The PDK used here is ASAP7 with modified .lib files: the timing, capacitance and power values were changed, while the .lef, .gds and wire RC files are unchanged. All results below are for the modified .lib, and differ from what the original PDK gives.

[src/rtl/imem_miss_server_pkg.sv]
// imem_miss_server shared types: request bundle, queue entry, FSM state.
// Line geometry and address widths used by the miss server and its FIFO.
package imem_miss_server_pkg;

   localparam int THR_PER_CORE       = 4;
   localparam int THR_PER_CORE_WIDTH = 2;
   localparam int PHY_ADDR_WIDTH     = 32;
   localparam int ICACHE_LINE_BYTES  = 16;
   localparam int ICACHE_LINE_WIDTH  = ICACHE_LINE_BYTES * 8;
   localparam int ICACHE_OFFSET_W    = $clog2(ICACHE_LINE_BYTES);

   typedef struct packed {
      logic [PHY_ADDR_WIDTH-1:0] addr;
      logic [31:0]               data;
      logic [3:0]                be;
      logic                      we;
   } memory_request_t;

   typedef struct packed {
      logic [PHY_ADDR_WIDTH-1:0]     addr;
      logic [THR_PER_CORE_WIDTH-1:0] tid;
   } imem_q_entry_t;

   typedef enum logic [2:0] {
      S_IDLE,
      S_ISSUE,
      S_WAIT,
      S_RESP,
      S_ERR
   } imem_srv_state_t;

   function automatic logic [PHY_ADDR_WIDTH-1:0] line_align(
      input logic [PHY_ADDR_WIDTH-1:0] a
   );
      return {a[PHY_ADDR_WIDTH-1:ICACHE_OFFSET_W],
              {ICACHE_OFFSET_W{1'b0}}};
   endfunction

   // Range test widened by one bit so base+size cannot wrap.
   function automatic logic addr_illegal(
      input logic [PHY_ADDR_WIDTH-1:0] a,
      input logic [PHY_ADDR_WIDTH-1:0] base,
      input logic [PHY_ADDR_WIDTH-1:0] size
   );
      logic [PHY_ADDR_WIDTH:0] x;
      logic [PHY_ADDR_WIDTH:0] lo;
      logic [PHY_ADDR_WIDTH:0] hi;
      x  = {1'b0, a};
      lo = {1'b0, base};
      hi = lo + {1'b0, size};
      return (x < lo) || (x >= hi);
   endfunction

endpackage

[src/rtl/imem_req_fifo.sv]
// Synchronous FIFO for pending line-miss requests.
// Power-of-two depth, wrapping pointers, push accepted when full only with a pop.
module imem_req_fifo #(
   parameter  int DEPTH = 4,
   parameter  int W     = 8,
   localparam int AW    = $clog2(DEPTH)
) (
   input  logic         clock,
   input  logic         reset,
   input  logic         i_push,
   input  logic [W-1:0] i_wdata,
   input  logic         i_pop,
   output logic [W-1:0] o_rdata,
   output logic         o_full,
   output logic         o_empty,
   output logic [AW:0]  o_count
);

   localparam logic [AW:0] FULL_CNT = DEPTH[AW:0];

   logic [W-1:0]  r_mem [DEPTH];
   logic [AW-1:0] r_wp;
   logic [AW-1:0] r_rp;
   logic [AW:0]   r_cnt;
   logic          w_wr;
   logic          w_rd;

   assign o_full  = (r_cnt == FULL_CNT);
   assign o_empty = (r_cnt == '0);
   assign o_count = r_cnt;
   assign o_rdata = r_mem[r_rp];

   assign w_rd = i_pop & ~o_empty;
   assign w_wr = i_push & (~o_full | w_rd);

   always_ff @(posedge clock) begin
      if (w_wr) begin
         r_mem[r_wp] <= i_wdata;
      end
   end

   always_ff @(posedge clock or negedge reset) begin
      if (!reset) begin
         r_wp  <= '0;
         r_rp  <= '0;
         r_cnt <= '0;
      end else begin
         if (w_wr) begin
            r_wp <= r_wp + 1'b1;
         end
         if (w_rd) begin
            r_rp <= r_rp + 1'b1;
         end
         unique case ({w_wr, w_rd})
            2'b10:   r_cnt <= r_cnt + 1'b1;
            2'b01:   r_cnt <= r_cnt - 1'b1;
            default: r_cnt <= r_cnt;
         endcase
      end
   end

endmodule

[src/rtl/imem_miss_server.sv]
// Memory-side responder for I-cache line misses: queue, backend fetch, reply.
// Optional address range check when IMEM_BUS_ERROR_CHECK_EN is defined.
module imem_miss_server
   import imem_miss_server_pkg::*;
#(
   parameter int                        QDEPTH   = THR_PER_CORE,
   parameter logic [PHY_ADDR_WIDTH-1:0] MEM_BASE = '0,
   parameter logic [PHY_ADDR_WIDTH-1:0] MEM_SIZE = 32'h0010_0000
) (
   input  logic                          clock,
   input  logic                          reset,
   input  logic                          req_valid_miss,
   input  memory_request_t               req_info_miss,
   input  logic [THR_PER_CORE_WIDTH-1:0] req_thread_id,
   output logic                          rsp_valid_miss,
   output logic [THR_PER_CORE_WIDTH-1:0] rsp_thread_id,
   output logic [ICACHE_LINE_WIDTH-1:0]  rsp_data_miss,
   output logic                          rsp_bus_error,
   output logic                          mm_req_valid,
   output logic [PHY_ADDR_WIDTH-1:0]     mm_req_addr,
   input  logic                          mm_rsp_valid,
   input  logic [ICACHE_LINE_WIDTH-1:0]  mm_rsp_data,
   output logic                          q_overflow
);

   localparam int QW = $bits(imem_q_entry_t);
   localparam int CW = $clog2(QDEPTH) + 1;

   imem_srv_state_t r_state;

   logic [THR_PER_CORE_WIDTH-1:0] r_tid;
   logic                          r_mm_valid;
   logic [PHY_ADDR_WIDTH-1:0]     r_mm_addr;
   logic                          r_rsp_valid;
   logic [THR_PER_CORE_WIDTH-1:0] r_rsp_tid;
   logic [ICACHE_LINE_WIDTH-1:0]  r_rsp_data;
   logic                          r_rsp_err;
   logic                          r_ovf;

   imem_q_entry_t w_push_ent;
   imem_q_entry_t w_head;
   logic          w_full;
   logic          w_empty;
   logic          w_pop;
   logic [CW-1:0] w_count;
   logic          w_chk_en;
   logic          w_illegal;
   logic          w_unused_ok;

   assign w_push_ent.addr = req_info_miss.addr;
   assign w_push_ent.tid  = req_thread_id;
   assign w_pop           = (r_state == S_IDLE) & ~w_empty;

   imem_req_fifo #(
      .DEPTH (QDEPTH),
      .W     (QW)
   ) u_fifo (
      .clock   (clock),
      .reset   (reset),
      .i_push  (req_valid_miss),
      .i_wdata (w_push_ent),
      .i_pop   (w_pop),
      .o_rdata (w_head),
      .o_full  (w_full),
      .o_empty (w_empty),
      .o_count (w_count)
   );

`ifdef IMEM_BUS_ERROR_CHECK_EN
   assign w_chk_en = 1'b1;
`else
   assign w_chk_en = 1'b0;
`endif

   assign w_illegal = w_chk_en &
                      addr_illegal(w_head.addr, MEM_BASE, MEM_SIZE);

   assign w_unused_ok = ^{w_count, req_info_miss.data,
                          req_info_miss.be, req_info_miss.we};

   assign rsp_valid_miss = r_rsp_valid;
   assign rsp_thread_id  = r_rsp_tid;
   assign rsp_data_miss  = r_rsp_data;
   assign rsp_bus_error  = w_chk_en & r_rsp_err;
   assign mm_req_valid   = r_mm_valid;
   assign mm_req_addr    = r_mm_addr;
   assign q_overflow     = r_ovf;

   always_ff @(posedge clock or negedge reset) begin
      if (!reset) begin
         r_ovf <= 1'b0;
      end else if (req_valid_miss & w_full & ~w_pop) begin
         r_ovf <= 1'b1;
      end
   end

   // Strobes default low; ERR raises its reply on the way back to IDLE.
   always_ff @(posedge clock or negedge reset) begin
      if (!reset) begin
         r_state     <= S_IDLE;
         r_tid       <= '0;
         r_mm_valid  <= 1'b0;
         r_mm_addr   <= '0;
         r_rsp_valid <= 1'b0;
         r_rsp_tid   <= '0;
         r_rsp_data  <= '0;
         r_rsp_err   <= 1'b0;
      end else begin
         r_mm_valid  <= 1'b0;
         r_rsp_valid <= 1'b0;
         unique case (r_state)
            S_IDLE: begin
               if (!w_empty) begin
                  r_tid <= w_head.tid;
                  if (w_illegal) begin
                     r_state <= S_ERR;
                  end else begin
                     r_state    <= S_ISSUE;
                     r_mm_valid <= 1'b1;
                     r_mm_addr  <= line_align(w_head.addr);
                  end
               end
            end
            S_ISSUE: begin
               r_state <= S_WAIT;
            end
            S_WAIT: begin
               if (mm_rsp_valid) begin
                  r_rsp_valid <= 1'b1;
                  r_rsp_tid   <= r_tid;
                  r_rsp_data  <= mm_rsp_data;
                  r_rsp_err   <= 1'b0;
                  r_state     <= S_RESP;
               end
            end
            S_RESP: begin
               r_state <= S_IDLE;
            end
            S_ERR: begin
               r_rsp_valid <= 1'b1;
               r_rsp_tid   <= r_tid;
               r_rsp_data  <= '0;
               r_rsp_err   <= 1'b1;
               r_state     <= S_IDLE;
            end
            default: begin
               r_state <= S_IDLE;
            end
         endcase
      end
   end

endmodule
[config.mk]
export PLATFORM = asap7
export DESIGN_NAME = imem_miss_server
export DESIGN_NICKNAME = d
export VERILOG_FILES = /design/src/rtl/imem_miss_server_pkg.sv /design/src/rtl/imem_req_fifo.sv /design/src/rtl/imem_miss_server.sv
export SDC_FILE = /design/constraint.sdc
export NUM_CORES = 1
export LEC_CHECK = 0
export BC_NLDM_LIB_FILES = /design/modified/asap7sc7p5t_AO_RVT_FF_nldm_211120.lib /design/modified/asap7sc7p5t_INVBUF_RVT_FF_nldm_220122.lib /design/modified/asap7sc7p5t_OA_RVT_FF_nldm_211120.lib /design/modified/asap7sc7p5t_SIMPLE_RVT_FF_nldm_211120.lib /design/modified/asap7sc7p5t_SEQ_RVT_FF_nldm_220123.lib
export BUFFER_PORTS_ARGS = -buffer_cell BUFx2_ASAP7_75t_R
export CELL_PAD_IN_SITES_DETAIL_PLACEMENT = 0
export CELL_PAD_IN_SITES_GLOBAL_PLACEMENT = 1
export CORE_MARGIN = 1.5
export CORE_UTILIZATION = 30
export CORNER = BC
export CTS_CLUSTER_DIAMETER = 5
export DETAILED_ROUTE_END_ITERATION = 8
export PLACE_DENSITY_LB_ADDON = 0.1
export RECOVER_POWER = 25
export SYNTH_ARGS = -nofsm -noshare
export SYNTH_HDL_FRONTEND = slang
export SYNTH_SLANG_ARGS = --single-unit
[constraint.sdc]
# times in ps, capacitances in fF
create_clock -name clock -period 285 [get_ports clock]
set_clock_uncertainty 5 [all_clocks]
set_input_delay 0 -clock clock [delete_from_list [all_inputs] [get_ports clock]]
set_output_delay 0 -clock clock [all_outputs]
set_load 2 [all_outputs]
[asap7_excerpts/config.mk]
# Excerpt of asap7/config.mk
# The design's config.mk overrides what is set with ?=.
export DONT_USE_CELLS          = *x1p*_ASAP7* *xp*_ASAP7*
export DONT_USE_CELLS          += SDF* ICG*
export MIN_ROUTING_LAYER       ?= M2
export MIN_CLK_ROUTING_LAYER   ?= M4
export MAX_ROUTING_LAYER       ?= M7
[asap7_excerpts/tech.lef]
# Excerpt of asap7/lef/asap7_tech_1x_201209.lef
LAYER M1
  TYPE ROUTING ;
  DIRECTION VERTICAL ;
  PITCH 0.036 ;
  WIDTH 0.018 ;
END M1
LAYER M2
  TYPE ROUTING ;
  DIRECTION HORIZONTAL ;
  WIDTH 0.018 ;
  PITCH 0.045 0.036 ;
END M2
LAYER M3
  TYPE ROUTING ;
  DIRECTION VERTICAL ;
  PITCH 0.036 ;
  WIDTH 0.018 ;
END M3
LAYER M4
  TYPE ROUTING ;
  DIRECTION HORIZONTAL ;
  PITCH 0.048 ;
  WIDTH 0.024 ;
END M4
LAYER M5
  TYPE ROUTING ;
  DIRECTION VERTICAL ;
  PITCH 0.048 ;
  WIDTH 0.024 ;
END M5
LAYER M6
  TYPE ROUTING ;
  DIRECTION HORIZONTAL ;
  PITCH 0.064 ;
  WIDTH 0.032 ;
END M6
LAYER M7
  TYPE ROUTING ;
  DIRECTION VERTICAL ;
  PITCH 0.064 ;
  WIDTH 0.032 ;
  TYPE ROUTING ;
  DIRECTION VERTICAL ;
END M7
# Excerpt of asap7/lef/asap7sc7p5t_28_R_1x_220121a.lef
SITE asap7sc7p5t
  CLASS CORE ;
  SIZE 0.054 BY 0.270 ;
END asap7sc7p5t
[asap7_excerpts/setRC.tcl]
# Excerpt of asap7/setRC.tcl
# Resistance in kohm and capacitance in fF, per um of wire. Final timing uses extracted values instead.
set_layer_rc -layer M2 -resistance 4.62311E-02 -capacitance 1.84542E-01
set_layer_rc -layer M3 -resistance 3.63251E-02 -capacitance 1.53955E-01
set_layer_rc -layer M4 -resistance 2.03083E-02 -capacitance 1.89434E-01
set_layer_rc -layer M5 -resistance 1.93005E-02 -capacitance 1.71593E-01
set_layer_rc -layer M6 -resistance 1.18619E-02 -capacitance 1.76146E-01
set_layer_rc -layer M7 -resistance 1.25311E-02 -capacitance 1.47030E-01
set_wire_rc -signal -resistance 3.23151E-02 -capacitance 1.73323E-01
set_wire_rc -clock -resistance 5.13971E-02 -capacitance 1.44549E-01
[asap7_excerpts/modified/cells.lib]
/* modified .lib (not the original values) */
/* An excerpt, not the whole library; the values are the modified ones that the flow read. Cells:
   for some kinds of gate, the type with the most total area after synthesis (run 1). It also covers
   part of the worst setup path after layout (run 1). Some of that path's arcs have their delay
   table, with only the index points near the path's slews and loads. Of an arc's conditions, only
   those that set its delay on the path are kept. Further tables are examples, with their first few
   index points only. Units and nominal conditions, the same in each file, are given once.
   Everything else is left out. */
/* /design/modified/asap7sc7p5t_AO_RVT_FF_nldm_211120.lib (modified) */
library (asap7sc7p5t_AO_RVT_FF_nldm_211120) {
  delay_model : table_lookup;
  capacitive_load_unit (1,ff);
  leakage_power_unit : "1pW";
  time_unit : "1ps";
  voltage_unit : "1V";
  nom_voltage : 0.77;
  lu_table_template (delay_template_7x7_x1) {
    variable_1 : input_net_transition;
    variable_2 : total_output_net_capacitance;
  }
  power_lut_template (power_template_7x7_x1) {
    variable_1 : input_transition_time;
    variable_2 : total_output_net_capacitance;
  }
  cell (AO21x1_ASAP7_75t_R) {
    area : 0.08748;
    leakage_power () {
      value : 54.9501;
    }
    pin (Y) {
      direction : output;
      function : "(A1 * A2) + (B)";
      timing () {
        related_pin : "B";
        timing_sense : positive_unate;
        timing_type : combinational;
        when : "(!A1 * A2)";
        cell_rise (delay_template_7x7_x1) {
          index_1 ("5, 10");
          index_2 ("0.72, 1.44");
          values ( \
            "10.343, 12.4777", \
            "11.8318, 13.9384" \
          );
        }
      }
      internal_power () {
        related_pin : "B";
        when : "(!A1 * !A2)";
        rise_power (power_template_7x7_x1) {
          index_1 ("5, 10, 20");
          index_2 ("0.72, 1.44");
          values ( \
            "0.0847028, 0.0886876", \
            "0.0806358, 0.0839147", \
            "0.0782544, 0.0812267" \
          );
        }
      }
    }
    pin (A1) {
      direction : input;
      capacitance : 0.632408;
    }
    pin (A2) {
      direction : input;
      capacitance : 0.646856;
    }
    pin (B) {
      direction : input;
      capacitance : 0.647152;
    }
  }
}
/* /design/modified/asap7sc7p5t_INVBUF_RVT_FF_nldm_220122.lib (modified) */
library (asap7sc7p5t_INVBUF_RVT_FF_nldm_211120) {
  lu_table_template (delay_template_7x7_x1) {
    variable_1 : input_net_transition;
    variable_2 : total_output_net_capacitance;
  }
  cell (BUFx2_ASAP7_75t_R) {
    area : 0.0729;
    leakage_power () {
      value : 46.0987;
    }
    pin (Y) {
      direction : output;
      function : "A";
      timing () {
        related_pin : "A";
        timing_sense : positive_unate;
        timing_type : combinational;
        cell_rise (delay_template_7x7_x1) {
          index_1 ("5, 10, 20");
          index_2 ("1.44, 2.88");
          values ( \
            "10.6514, 12.571", \
            "11.9312, 13.846", \
            "14.1994, 16.1022" \
          );
        }
      }
    }
    pin (A) {
      direction : input;
      capacitance : 0.663598;
    }
  }
  cell (INVx1_ASAP7_75t_R) {
    area : 0.04374;
    leakage_power () {
      value : 29.6807;
    }
    pin (Y) {
      direction : output;
      function : "!A";
      timing () {
        related_pin : "A";
        timing_sense : negative_unate;
        timing_type : combinational;
        cell_rise (delay_template_7x7_x1) {
          index_1 ("5, 10");
          index_2 ("0.72, 1.44");
          values ( \
            "3.08884, 4.26332", \
            "3.96784, 5.26345" \
          );
        }
      }
    }
    pin (A) {
      direction : input;
      capacitance : 0.717902;
    }
  }
}
/* /design/modified/asap7sc7p5t_OA_RVT_FF_nldm_211120.lib (modified) */
library (asap7sc7p5t_OA_RVT_FF_nldm_211120) {
  lu_table_template (delay_template_7x7_x1) {
    variable_1 : input_net_transition;
    variable_2 : total_output_net_capacitance;
  }
  cell (OA211x2_ASAP7_75t_R) {
    area : 0.11664;
    leakage_power () {
      value : 81.3038;
    }
    pin (Y) {
      direction : output;
      function : "(A1 * B * C) + (A2 * B * C)";
      timing () {
        related_pin : "A2";
        timing_sense : positive_unate;
        timing_type : combinational;
        cell_fall (delay_template_7x7_x1) {
          index_1 ("20, 40");
          index_2 ("23.04, 46.08");
          values ( \
            "42.2655, 62.8118", \
            "46.5304, 67.0891" \
          );
        }
      }
    }
    pin (A1) {
      direction : input;
      capacitance : 0.568224;
    }
    pin (A2) {
      direction : input;
      capacitance : 0.59894;
    }
    pin (B) {
      direction : input;
      capacitance : 0.458868;
    }
    pin (C) {
      direction : input;
      capacitance : 0.469624;
    }
  }
}
/* /design/modified/asap7sc7p5t_SIMPLE_RVT_FF_nldm_211120.lib (modified) */
library (asap7sc7p5t_SIMPLE_RVT_FF_nldm_250407) {
  lu_table_template (delay_template_7x7) {
    variable_1 : input_net_transition;
    variable_2 : total_output_net_capacitance;
  }
  power_lut_template (power_template_7x7) {
    variable_1 : input_transition_time;
    variable_2 : total_output_net_capacitance;
  }
  cell (AND2x2_ASAP7_75t_R) {
    area : 0.08748;
    cell_leakage_power : 60.3171;
    leakage_power () {
      value : 60.3171;
    }
    pin (Y) {
      direction : output;
      function : "(A * B)";
      timing () {
        related_pin : "A";
        timing_sense : positive_unate;
        timing_type : combinational;
        cell_rise (delay_template_7x7) {
          index_1 ("5, 10, 20");
          index_2 ("1.44, 2.88");
          values ( \
            "10.8483, 12.7058", \
            "11.5723, 13.4281", \
            "12.8646, 14.7302" \
          );
        }
      }
      internal_power () {
        related_pin : "B";
        rise_power (power_template_7x7) {
          index_1 ("5, 10");
          index_2 ("1.44, 2.88, 5.76");
          values ( \
            "0.444655, 0.459504, 0.473796", \
            "0.437931, 0.45091, 0.466648" \
          );
        }
      }
    }
    pin (A) {
      direction : input;
      capacitance : 0.531595;
    }
    pin (B) {
      direction : input;
      capacitance : 0.54239;
    }
  }
  cell (NAND2x1_ASAP7_75t_R) {
    area : 0.08748;
    cell_leakage_power : 70.1019;
    leakage_power () {
      value : 70.1019;
    }
    pin (Y) {
      direction : output;
      function : "(!A) + (!B)";
      timing () {
        related_pin : "A";
        timing_sense : negative_unate;
        timing_type : combinational;
        cell_rise (delay_template_7x7) {
          index_1 ("5, 10");
          index_2 ("0.72, 1.44");
          values ( \
            "5.9713, 7.51304", \
            "7.23336, 8.78431" \
          );
        }
      }
    }
    pin (A) {
      direction : input;
      capacitance : 1.1653;
    }
    pin (B) {
      direction : input;
      capacitance : 1.16699;
    }
  }
  cell (NOR2x1_ASAP7_75t_R) {
    area : 0.08748;
    cell_leakage_power : 44.9554;
    leakage_power () {
      value : 44.9554;
    }
    pin (Y) {
      direction : output;
      function : "(!A * !B)";
      timing () {
        related_pin : "B";
        timing_sense : negative_unate;
        timing_type : combinational;
        cell_rise (delay_template_7x7) {
          index_1 ("20, 40");
          index_2 ("0.72, 1.44, 2.88");
          values ( \
            "6.74788, 8.80785, 12.1126", \
            "8.50068, 11.1783, 15.4935" \
          );
        }
      }
    }
    pin (A) {
      direction : input;
      capacitance : 1.06765;
    }
    pin (B) {
      direction : input;
      capacitance : 1.08211;
    }
  }
  cell (OR3x1_ASAP7_75t_R) {
    area : 0.08748;
    cell_leakage_power : 38.5876;
    leakage_power () {
      value : 38.5876;
    }
    pin (Y) {
      direction : output;
      function : "(A) + (B) + (C)";
      timing () {
        related_pin : "A";
        timing_sense : positive_unate;
        timing_type : combinational;
        cell_rise (delay_template_7x7) {
          index_1 ("5, 10, 20");
          index_2 ("0.72, 1.44");
          values ( \
            "7.18958, 8.68759", \
            "8.20238, 9.70229", \
            "9.58579, 11.1073" \
          );
        }
      }
    }
    pin (A) {
      direction : input;
      capacitance : 0.653695;
    }
    pin (B) {
      direction : input;
      capacitance : 0.613187;
    }
    pin (C) {
      direction : input;
      capacitance : 0.646268;
    }
  }
  cell (TIEHIx1_ASAP7_75t_R) {
    area : 0.04374;
    cell_leakage_power : 0.665931;
    leakage_power () {
      value : 0.665931;
    }
    pin (H) {
      direction : output;
      function : "1";
    }
  }
  cell (XNOR2x2_ASAP7_75t_R) {
    area : 0.16038;
    cell_leakage_power : 80.2698;
    leakage_power () {
      value : 80.2698;
    }
    pin (Y) {
      direction : output;
      function : "(A * B) + (!A * !B)";
      timing () {
        related_pin : "A";
        timing_sense : non_unate;
        timing_type : combinational;
        cell_rise (delay_template_7x7) {
          index_1 ("5, 10");
          index_2 ("1.44, 2.88");
          values ( \
            "13.6853, 15.1818", \
            "14.4479, 15.9479" \
          );
        }
      }
    }
    pin (A) {
      direction : input;
      capacitance : 0.984838;
    }
    pin (B) {
      direction : input;
      capacitance : 0.923049;
    }
  }
}
/* /design/modified/asap7sc7p5t_SEQ_RVT_FF_nldm_220123.lib (modified) */
library (asap7sc7p5t_SEQ_RVT_FF_nldm_220123) {
  lu_table_template (delay_template_7x7) {
    variable_1 : input_net_transition;
    variable_2 : total_output_net_capacitance;
  }
  power_lut_template (passive_power_template_7x1) {
    variable_1 : input_transition_time;
  }
  cell (DFFASRHQNx1_ASAP7_75t_R) {
    area : 0.37908;
    leakage_power () {
      value : 108.682;
    }
    pin (QN) {
      direction : output;
      function : "IQN";
      timing () {
        related_pin : "CLK";
        timing_sense : non_unate;
        timing_type : rising_edge;
        cell_fall (delay_template_7x7) {
          index_1 ("5, 10");
          index_2 ("5.76, 11.52");
          values ( \
            "34.3978, 43.8747", \
            "35.3342, 44.8107" \
          );
        }
      }
    }
    pin (CLK) {
      direction : input;
      capacitance : 0.49812;
      internal_power () {
        when : "(!D * !RESETN * !SETN * !QN)";
        rise_power (passive_power_template_7x1) {
          index_1 ("5, 10");
          values ( \
            "0.304395, 0.299991" \
          );
        }
      }
    }
    pin (D) {
      direction : input;
      capacitance : 0.617195;
    }
    pin (RESETN) {
      direction : input;
      capacitance : 0.79488;
    }
    pin (SETN) {
      direction : input;
      capacitance : 1.15282;
    }
    ff (IQN,IQNN) {
      clear : "!SETN";
      clocked_on : "CLK";
      next_state : "!D";
      preset : "!RESETN";
    }
  }
}
The following results are with the modified .lib, not the original.
=== Cells and area after synthesis (run 1), for the excerpt's cell types ===
{| class="wikitable"
|+ Cells by type
! cell type !! count !! area (um^2)
|-
| DFFASRHQNx1 || 172 || 65.202
|-
| AO21x1 || 206 || 18.021
|-
| AND2x2 || 129 || 11.285
|-
| INVx1 || 232 || 10.148
|-
| NOR2x1 || 91 || 7.961
|-
| OA211x2 || 65 || 7.582
|-
| NAND2x1 || 68 || 5.949
|-
| BUFx2 || 55 || 4.010
|-
| OR3x1 || 32 || 2.799
|-
| XNOR2x2 || 5 || 0.802
|-
| TIEHIx1 || 1 || 0.044
|-
| types not in the excerpt (17) || 280 || 52.619
|-
| total || 1336 || 186.420
|}

=== Slew, load and delay along the final worst setup path (run 1) ===
With extracted wires. A load is pins plus wire; the timer also models wire resistance, so a delay can differ from the table's value at that load.

* Path kind: reg-to-reg
* Clock arrival at the launching flip-flop: 64.1 ps

{| class="wikitable"
|+ Arc by arc
! cell type !! pins !! transitions !! input wire delay (ps) !! input transition (ps) !! fanout !! output load (fF) !! arc delay (ps) !! output arrival (ps)
|-
| DFFASRHQNx1 || CLK -> QN || rise -> fall || 0.0 || 6.4 || 4 || 6.03 || 34.7 || 98.8
|-
| AO21x2 || A2 -> Y || fall -> fall || 0.7 || 26.7 || 7 || 5.69 || 28.6 || 128.1
|-
| OA211x2 || A2 -> Y || fall -> fall || 1.4 || 20.0 || 33 || 35.36 || 46.8 || 176.3
|-
| BUFx6f || A -> Y || fall -> fall || 13.9 || 89.5 || 28 || 29.22 || 31.7 || 221.9
|-
| NOR2x1 || B -> Y || fall -> rise || 4.2 || 30.2 || 1 || 0.75 || 7.7 || 233.8
|-
| AO21x1 || B -> Y || rise -> rise || 0.0 || 9.8 || 1 || 0.73 || 11.8 || 245.6
|-
| BUFx2 || A -> Y || rise -> rise || 0.1 || 8.3 || 1 || 0.73 || 10.5 || 256.2
|}

* Data arrival time: 256.3 ps
* Data required time: 331.8 ps
* Path slack: 75.5 ps

The following results are with the modified .lib, not the original.
==> impl_metrics.toml, run 1 <==
[status]
status = "finished with violations"
violations = "negative hold slack"

[sta]
setup_ws_ps = 75.5
worst_slew_pin_slew_ps = 228
fin_setup_tns_ps = 0
min_period_ps = 209
rsz0062_at_grt = "no"
hold_viol = 1
period_share_pct = 73.5
fmax_mhz = 4770
slew_headroom_pct = 28.8
final-setup-viol-count = 0
timing.hold.ws_ps = -2.23
drv_slew = 0

[pwr]
p_leak_nw = 103
power.total_mw = 11.0
p_per_area_nw_per_um2 = 36500
peakVddDrop_uv = 11200

[floorplanning]
io_pins = 369
core-area_um2 = 612
die_y_um = 27.9
die_area_um2 = 780
start_util_pct = 30.5
die_x_um = 27.9
rows = 91

[clock_tree]
cts.sinks = 292
htreeDepth = 2
cts_buffers = 54
clk_latency_ps = 65
path_clk_slew_ps = 6
cts_tree = "built"
cts_buffer_depth = 3
clock-root-buffer = "BUFx8"
cts_resized = 0

[placed_design]
dpl.hpwl_mm = 3.23
gp_congestion = 0.545
place.port_buffers = 322
placed_cell_area_um2 = 216
place_ws_ps = 92.3
placed_cells = 1941

[synth]
yosys_warnings = 1
synth_cells = 1336
synth_comb_area_leader = "compound AO/OA/AOI/OAI gates"
avgSynthCellArea_um2 = 0.140
synth_top_area_share_pct = 35.0
synth-seq-cells = 292
yosys_most_used_dff = "DFFASRHQNx1"
async_flop_share_pct = 58.9
synthXorXnorAreaFrac_pct = 0.516
netlist_top_cells_area = "DFFASRHQNx1, DFFHQNx1, AO21x1"
synth.distinct_cells = 28
synth_compound_area_share_pct = 18.2
synth.most_common_cell = "INVx1"
synth_adder_area_share_pct = 0
ys_seq_area_share_pct = 53.7
synth-simple-area-share_pct = 17.0
yosys.area.top_type = "DFFASRHQNx1"
synth_common_cells = "INVx1, AO21x1, DFFASRHQNx1, AND2x2, DFFHQNx1"
synth_area_um2 = 186

[critical_path]
r2r_cells = 6
critPathLaunchType = "flop"
critPathLaunch = "r_state[0]"
worstReg2RegStart = "r_state[0]"
path_max_fanout = 33
timing.rr.end = "u_fifo.r_mem[2][27]"
endpoint = "u_fifo.r_mem[2][27]"
r2r_setup_slack_ps = 76
worstSetupPathType = "reg2reg"
arrival_ps = 256
crit_required_ps = 332
cp-end-kind = "flop"

[global_route]
track_usage_pct = 7.75
grt_remaining_overflow = 0
grt_pass1_wl_mm = 7.63
grt_pass1_vias = 13600
m2_usage_pct = 18.4
use_m3_pct = 14.4
use_m4_pct = 3.09
grt_busiest_layer = "M2"
grt_max_degree = 130

[final_layout]
area_delta_synth_final_pct = 62.4
finalInstanceArea_um2 = 303
antenna_cells = 0
drive_gt1_share_pct = 58.6
nets = 2895
final_cells = 2915

[drt]
drc = 0
avgRoutedWirePerCell_um = 1.91
drt_iter0_drc = 251
drt-total-wl_mm = 5.56
vias = 16900
dr.pass1.iters = 4
viasPerCell = 5.78
ant_nets = 0

[job]
maxCapViolCount = 0

[worst_hold_path]
hp-class = "in2reg"
==> worst max-delay path, stage by stage (launching register included) <==
cell	delay, ps
DFFASRHQNx1	35
AO21x2	29
OA211x2	47
BUFx6f	32
NOR2x1	8
AO21x1	12
BUFx2	11
==> metal layers <==
layer	wire length, um	share of wire [%]
M5	242	4.4
M4	540	9.7
M3	2530	45
M6	2	0.036
M2	2240	40
M7	0	0
==> report_power, final <==
group | internal [mW] | switching, mW
sequential | 2.56 | 0.377
clock | 2.54 | 0.939
combinational | 2.48 | 2.14
==> cells by family after synthesis <==
logic type | count (synthesis)
flops | 292
other cells | 2
buf+inv | 323
simple gates | 360
compound gates | 353
xor+xnor | 6
==> worst min path at each step <==
stage,start,end,slack (ps),cells past startpoint
finish,mm_rsp_valid,r_state[0],-2,6
global route,req_info_miss[42],u_fifo.r_mem[0][7],-0.2,7
CTS,mm_rsp_data[118],rsp_data_miss[118],-50,3
detailed placement,reset,rsp_data_miss[7],14,1
global placement,reset,rsp_data_miss[7],15,1
floorplan,reset,mm_req_addr[10],-15,0
==> per-stage QoR <==
| stage | hold slack [ps] | util, % |
|---|---|---|
| after CTS | -49.5 | 44.0 |
| final | -2.23 | 49.5 |
| after global routing | -0.172 | 49.5 |
| after detailed placement | 14.1 | 35.3 |
| after floorplan | -15.3 | - |
| after global placement | 15.2 | 35.3 |
==> registers in the layout, summed over array words and instances, names as in the netlist <==
signal / cells
rsp_valid_miss: 1
u_fifo.r_mem: 120
u_fifo.r_rp: 2
u_fifo.r_wp: 2
r_state: 2
mm_req_valid: 1
rsp_thread_id: 2
r_tid: 2
rsp_data_miss: 128
mm_req_addr: 28
u_fifo.o_count: 3
q_overflow: 1
==> layout by cell type, fill, tap and decap left out, drive strengths merged <==
master	count
BUF	1300
AO21	249
INV	245
DFFASRHQN	172
TIEHI	172
AND2	129
DFFHQN	120
NOR2	91
NAND2	69
OA211	65
OA21	38
AND3	33
OR3	33
XNOR2	5
TIELO	5
OR2	3
NAND3	1
AOI21	1
OR4	1
XOR2	1
==> what timing repair did <==
action / CTS / global route
hold buffers: 411 / 466
setup buffers: 0 / 0
hold endpoints to repair: 356 / 136
==> layout make-up <==
cell class                 count  area (um2)
multi-input combinational    719        66.8
timing repair buffer        1215        89.1
tie                          177        7.74
tap                          182        5.31
clock inverter                12        1.08
clock buffer                  85        22.3
fill                        3300         309
sequential                   292         100
inverter                     233        10.2
(Power assumes the default switching activity.)
==> run 2, diff against run 1 <==
==> constraint.sdc (replaced) <==
# times in ps, capacitances in fF
create_clock -name clock -period 200 [get_ports clock]
set_clock_uncertainty 5 [all_clocks]
set_input_delay 0 -clock clock [delete_from_list [all_inputs] [get_ports clock]]
set_output_delay 0 -clock clock [all_outputs]
set_load 2 [all_outputs]
The following results are with the modified .lib, not the original.
==> run 2 against run 1 <==
Compared with the run above:
- the flow now finishes without violations
- flip-flop and latch count unchanged
- global-route usage increased by 0.088 points
- clock power up 29%
- critical path type unchanged
- maximum frequency rose by 12%
- setup slack lost 63 ps
- critical path depth rose by 2
- register-to-register slack lost 63 ps
==> impl_metrics.toml, run 2 (synthesis gave the netlist of run 1 again) <==
[status]
status = "finished clean"

[sta]
hold_viol = 0
drv_slew = 0
min_period_ps = 187
period_share_pct = 93.6
fmax_mhz = 5340
final-setup-viol-count = 0
setup_ws_ps = 12.9
rsz0062_at_grt = "no"
slew_headroom_pct = 54.6
fin_setup_tns_ps = 0
worst_slew_pin_slew_ps = 145

[floorplanning]
rows = 91
core-area_um2 = 612
start_util_pct = 30.5
die_x_um = 27.9
io_pins = 369
die_y_um = 27.9
die_area_um2 = 780

[critical_path]
critPathLaunchType = "flop"
cp-end-kind = "flop"
slowest_delay_ps = 35
crit_required_ps = 251
worstSetupPathType = "reg2reg"
arrival_ps = 238
path_cells = "NAND3x2 -> BUFx2 -> INVx2 -> BUFx6f -> AND2x2 -> BUFx2 -> AO21x1 -> BUFx2"
path_common_cell = "BUFx2"
path_max_fanout = 34
cp_slowest_cell = "DFFASRHQNx1"

[final_layout]
largest_reg_flops = 128
final_common_cell = "BUFx2"
drive_gt1_share_pct = 58.5
regArea_um2 = 100
fill_cells = 3260
nets = 2895
layout_common_cells = "BUFx2, INVx1, AO21x1"
antenna_cells = 0
multi_input_area_um2 = 66.8
area_delta_synth_final_pct = 61.8

[global_route]
track_usage_pct = 7.84
grt_pass1_vias = 13900
grt_pass1_wl_mm = 7.71
grt_remaining_overflow = 0
grt_max_degree = 123

[clock_tree]
clk_latency_ps = 64
clock-root-buffer = "BUFx8"
cts_buffer_depth = 3
htreeDepth = 2
cts_buffers = 48
cts_tree = "built"
cts.sinks = 292
cts_setup_buffers = 0
path_clk_slew_ps = 7

[drt]
dr.pass1.iters = 4
drt-total-wl_mm = 5.56
drc = 0
viasPerCell = 5.80
avgRoutedWirePerCell_um = 1.91
ant_nets = 0
vias = 16900
drt_iter0_drc = 283

[placed_design]
dpl.hpwl_mm = 3.33
gp_congestion = 0.553
place.port_buffers = 322
place_ws_ps = 35.8

[pwr]
p_per_area_nw_per_um2 = 50900
p_leak_nw = 102
peakVddDrop_uv = 12800

[worst_hold_path]
hp-class = "in2reg"

[job]
maxCapViolCount = 0
[run 2: cell count changes in the layout (fill, tap and decap cells not counted), sizes merged]
cell,delta
BUF,-2
[run 2: where the power goes]
part / switching [mW] / total, mW / internal, mW
sequential: 0.550 / 4.20 / 3.65
combinational: 3.04 / 6.66 / 3.61
clock: 1.27 / 4.49 / 3.22
[run 2: path summary, 6_finish.rpt]
check                                 startpoint                  to  slack [ps]  cells after the start
worst max-delay path                  r_state[0]   rsp_data_miss[27]          13                      8
worst min-delay path            mm_rsp_data[109]  rsp_data_miss[109]           4                      8
worst max register to register        r_state[0]   rsp_data_miss[27]          13                      8
worst min register to register        q_overflow          q_overflow          18                      1
max in group asynchronous                  reset      mm_req_addr[7]         118                      8
min in group asynchronous                  reset   rsp_data_miss[88]          13                      7
[run 2: critical path, delay by kind of cell, from the launching register on]
family | cells | cell delay [ps]
AO/OA/AOI/OAI | 1 | 15
buffers and inverters | 5 | 72
AND/OR/NAND/NOR | 2 | 32
flip-flops | 1 | 35
[run 2: final cells by class]
type,count,area share [%]
Tie cell,177,2.57
Clock buffer,77,6.57
Tap cell,182,1.76
Inverter,233,3.38
Sequential cell,292,33.2
Timing Repair Buffer,1221,30.0
Clock inverter,12,0.377
Multi-Input combinational cell,719,22.1
[run 2: repair_timing]
action,4_1_cts,5_1_grt
hold buffers,409,461
endpoints found under the setup margin,0,14
endpoints found under the hold margin,380,136
resized for setup,0,0
[run 2: metrics by stage]
stage,cell area [um2],hold slack (ps),util [%],total power [mW],std cells
3_3_place_gp,217,14.7,35.5,9.52,1953
2_1_floorplan,194,-15.3,-,8.33,1511
6_report,302,4.09,49.3,15.4,2913
4_1_cts,268,-48.4,43.8,14.7,2451
5_1_grt,302,0.764,49.3,15.9,2913
3_5_place_dp,217,15.0,35.5,9.53,1953
[run 2: per-layer routing]
layer,wire length (um),vias to the layer above,track usage [%]
M7,0,-,0
M6,0,0,0
M5,255,0,2.52
M4,558,250,3.28
M3,2510,896,14.6
M2,2230,9006,18.3
M1,-,6741,-
==> run 3, diff against run 2 <==
--- a/config.mk
+++ b/config.mk
@@ -14,7 +14,8 @@
 export CORNER = BC
 export CTS_CLUSTER_DIAMETER = 5
 export DETAILED_ROUTE_END_ITERATION = 8
-export PLACE_DENSITY_LB_ADDON = 0.1
+export GPL_TIMING_DRIVEN = 0
+export PLACE_DENSITY = 0.72
 export RECOVER_POWER = 25
 export SYNTH_ARGS = -nofsm -noshare
 export SYNTH_HDL_FRONTEND = slang
The following results are with the modified .lib, not the original.
==> run 3 against run 2 <==
Compared with the run above:
- worst hold slack lost 1.3 ps
- wire length increased by 11%
- die area did not move
- global-route usage grew 0.14 points
- total power is 3.6% higher
- design area is 2.4% higher
- flip-flop and latch count unchanged
- combinational power rose by 5.6%
==> impl_metrics.toml, run 3 (synthesis gave the netlist of run 1 again) <==
[drt]
viasPerCell = 6.02
avgRoutedWirePerCell_um = 2.08
ant_nets = 0
dr.pass1.iters = 6
drt-total-wl_mm = 6.17
drc = 0
vias = 17900
drt_iter0_drc = 354

[final_layout]
area_delta_synth_final_pct = 65.6
finalInstanceArea_um2 = 309
final_common_cell = "BUFx2"
nets = 2951
antenna_cells = 0
final_cells = 2971
layout_common_cells = "BUFx2, INVx1, AO21x1"
largest_reg_flops = 128
drive_gt1_share_pct = 59.4
fill_cells = 2647

[floorplanning]
rows = 91
start_util_pct = 30.5
die_area_um2 = 780
die_y_um = 27.9
core-area_um2 = 612
io_pins = 369
die_x_um = 27.9

[worst_hold_path]
hold_end = "u_fifo.r_mem[0][27]"
hp-class = "in2reg"
hold_depth = 7
hp-start = "req_info_miss[62]"

[pwr]
swShare_pct = 32.7
p_leak_nw = 106
pwr-share-seq_pct = 26.5
power_frac_comb_pct = 44.2
peakVddDrop_uv = 13500
p_per_area_nw_per_um2 = 51500
switching_power_mw = 5.20
intPower_mw = 10.7
p_clk_share_pct = 29.3
power.total_mw = 15.9

[sta]
fmax_mhz = 6100
period_share_pct = 81.9
hold_viol = 0
final-setup-viol-count = 0
drv_slew = 0
min_period_ps = 164
rsz0062_at_grt = "no"
slew_headroom_pct = 35.5
worst_slew_pin_slew_ps = 206

[clock_tree]
htreeDepth = 2
cts_tree = "built"
cts_resized = 0
cts.sinks = 292
cts_buffers = 49
clock-root-buffer = "BUFx8"
cts_setup_buffers = 0
clk_latency_ps = 63
path_clk_slew_ps = 8
cts_buffer_depth = 3

[critical_path]
crit_required_ps = 254
worstSetupPathType = "reg2reg"
critPathLaunchType = "flop"
arrival_ps = 218
path_max_fanout = 10
r2r_cells = 8
timing.rr.end = "rsp_data_miss[50]"
cp-end-kind = "flop"
r2r_setup_slack_ps = 36
worstReg2RegStart = "r_state[0]"

[placed_design]
placed_cells = 2017
gp_congestion = 0.564
dpl.hpwl_mm = 3.75
place.port_buffers = 322
placed_cell_area_um2 = 224

[global_route]
grt_remaining_overflow = 0
grt_pass1_wl_mm = 7.86
grt_pass1_vias = 14400
grt_max_degree = 64
track_usage_pct = 7.98

[job]
maxCapViolCount = 0

[status]
status = "finished clean"
==> run 3: changes by cell type in the layout (fill, tap and decap cells not counted), sizes merged <==
cell     delta
BUF        +46
INV         +7
CKINVDC     +5
==> run 3: worst max-delay path by stage <==
| stage | startpoint | end | slack (ps) |
|---|---|---|---|
| after global placement | reset | mm_req_addr[24] | -9 |
| after detailed placement | r_state[0] | mm_req_addr[26] | 45 |
| final | r_state[0] | rsp_data_miss[50] | 36 |
| after CTS | r_state[0] | rsp_data_miss[22] | 40 |
| after global routing | r_state[0] | rsp_data_miss[39] | 30 |
| after floorplan | r_state[0] | u_fifo.r_mem[1][0] | 63 |
==> run 3: worst max-delay path, stage by stage, from the launching register on <==
cell and delay [ps]:
DFFASRHQNx1 32, NAND3x1 18, INVx2 9, BUFx3 17, BUFx2 22, AND2x2 14, BUFx2 11, AO21x1 15
BUFx2 11
==> run 3: area by class of cell <==
type	count	area [um2]	share of cell area (%)
plain buffers	90	9.29	3.01
flip-flops and latches	292	100	32.4
tie cells	177	7.74	2.51
clock inverters	24	3.37	1.09
multi-input cells	719	66.6	21.6
repair buffers	1186	86.5	28.0
clock buffers	68	19.6	6.35
inverters	233	10.2	3.31
well taps	182	5.31	1.72
==> run 3: timing repair <==
item,in CTS,in global routing
endpoints found under the setup margin,0,0
hold buffers,424,438
hold endpoints to repair,344,213
==> run 3: metrics by stage <==
step	hold WS (ps)	setup WS, ps	setup TNS [ps]	utilization [%]
after global routing	0.163	30.1	0	50.5
after CTS	-48.3	40.2	0	45.4
after floorplan	-15.3	63.1	0	-
after global placement	15.5	-8.55	-179	36.4
after detailed placement	15.6	45.1	0	36.5
final	2.83	36.2	0	50.5
==> run 3: routing by layer <==
layer	routed length [um]	global-route usage [%]	up-vias
M7	0	0	-
M6	0	0	0
M5	240	2.04	2
M4	911	3.69	225
M3	2850	15.3	1425
M2	2170	18.2	9385
M1	-	-	6856
==> run 3: power by group through the flow <==
stage                     clock [mW]  sequential (mW)  combinational, mW
final                           4.67             4.21               7.03
after global routing            4.80             4.26               7.32
after CTS                       4.70             4.20               6.31
after detailed placement           0             4.23               5.61
after global placement             0             4.23               5.57
after floorplan                    0             4.18               4.15
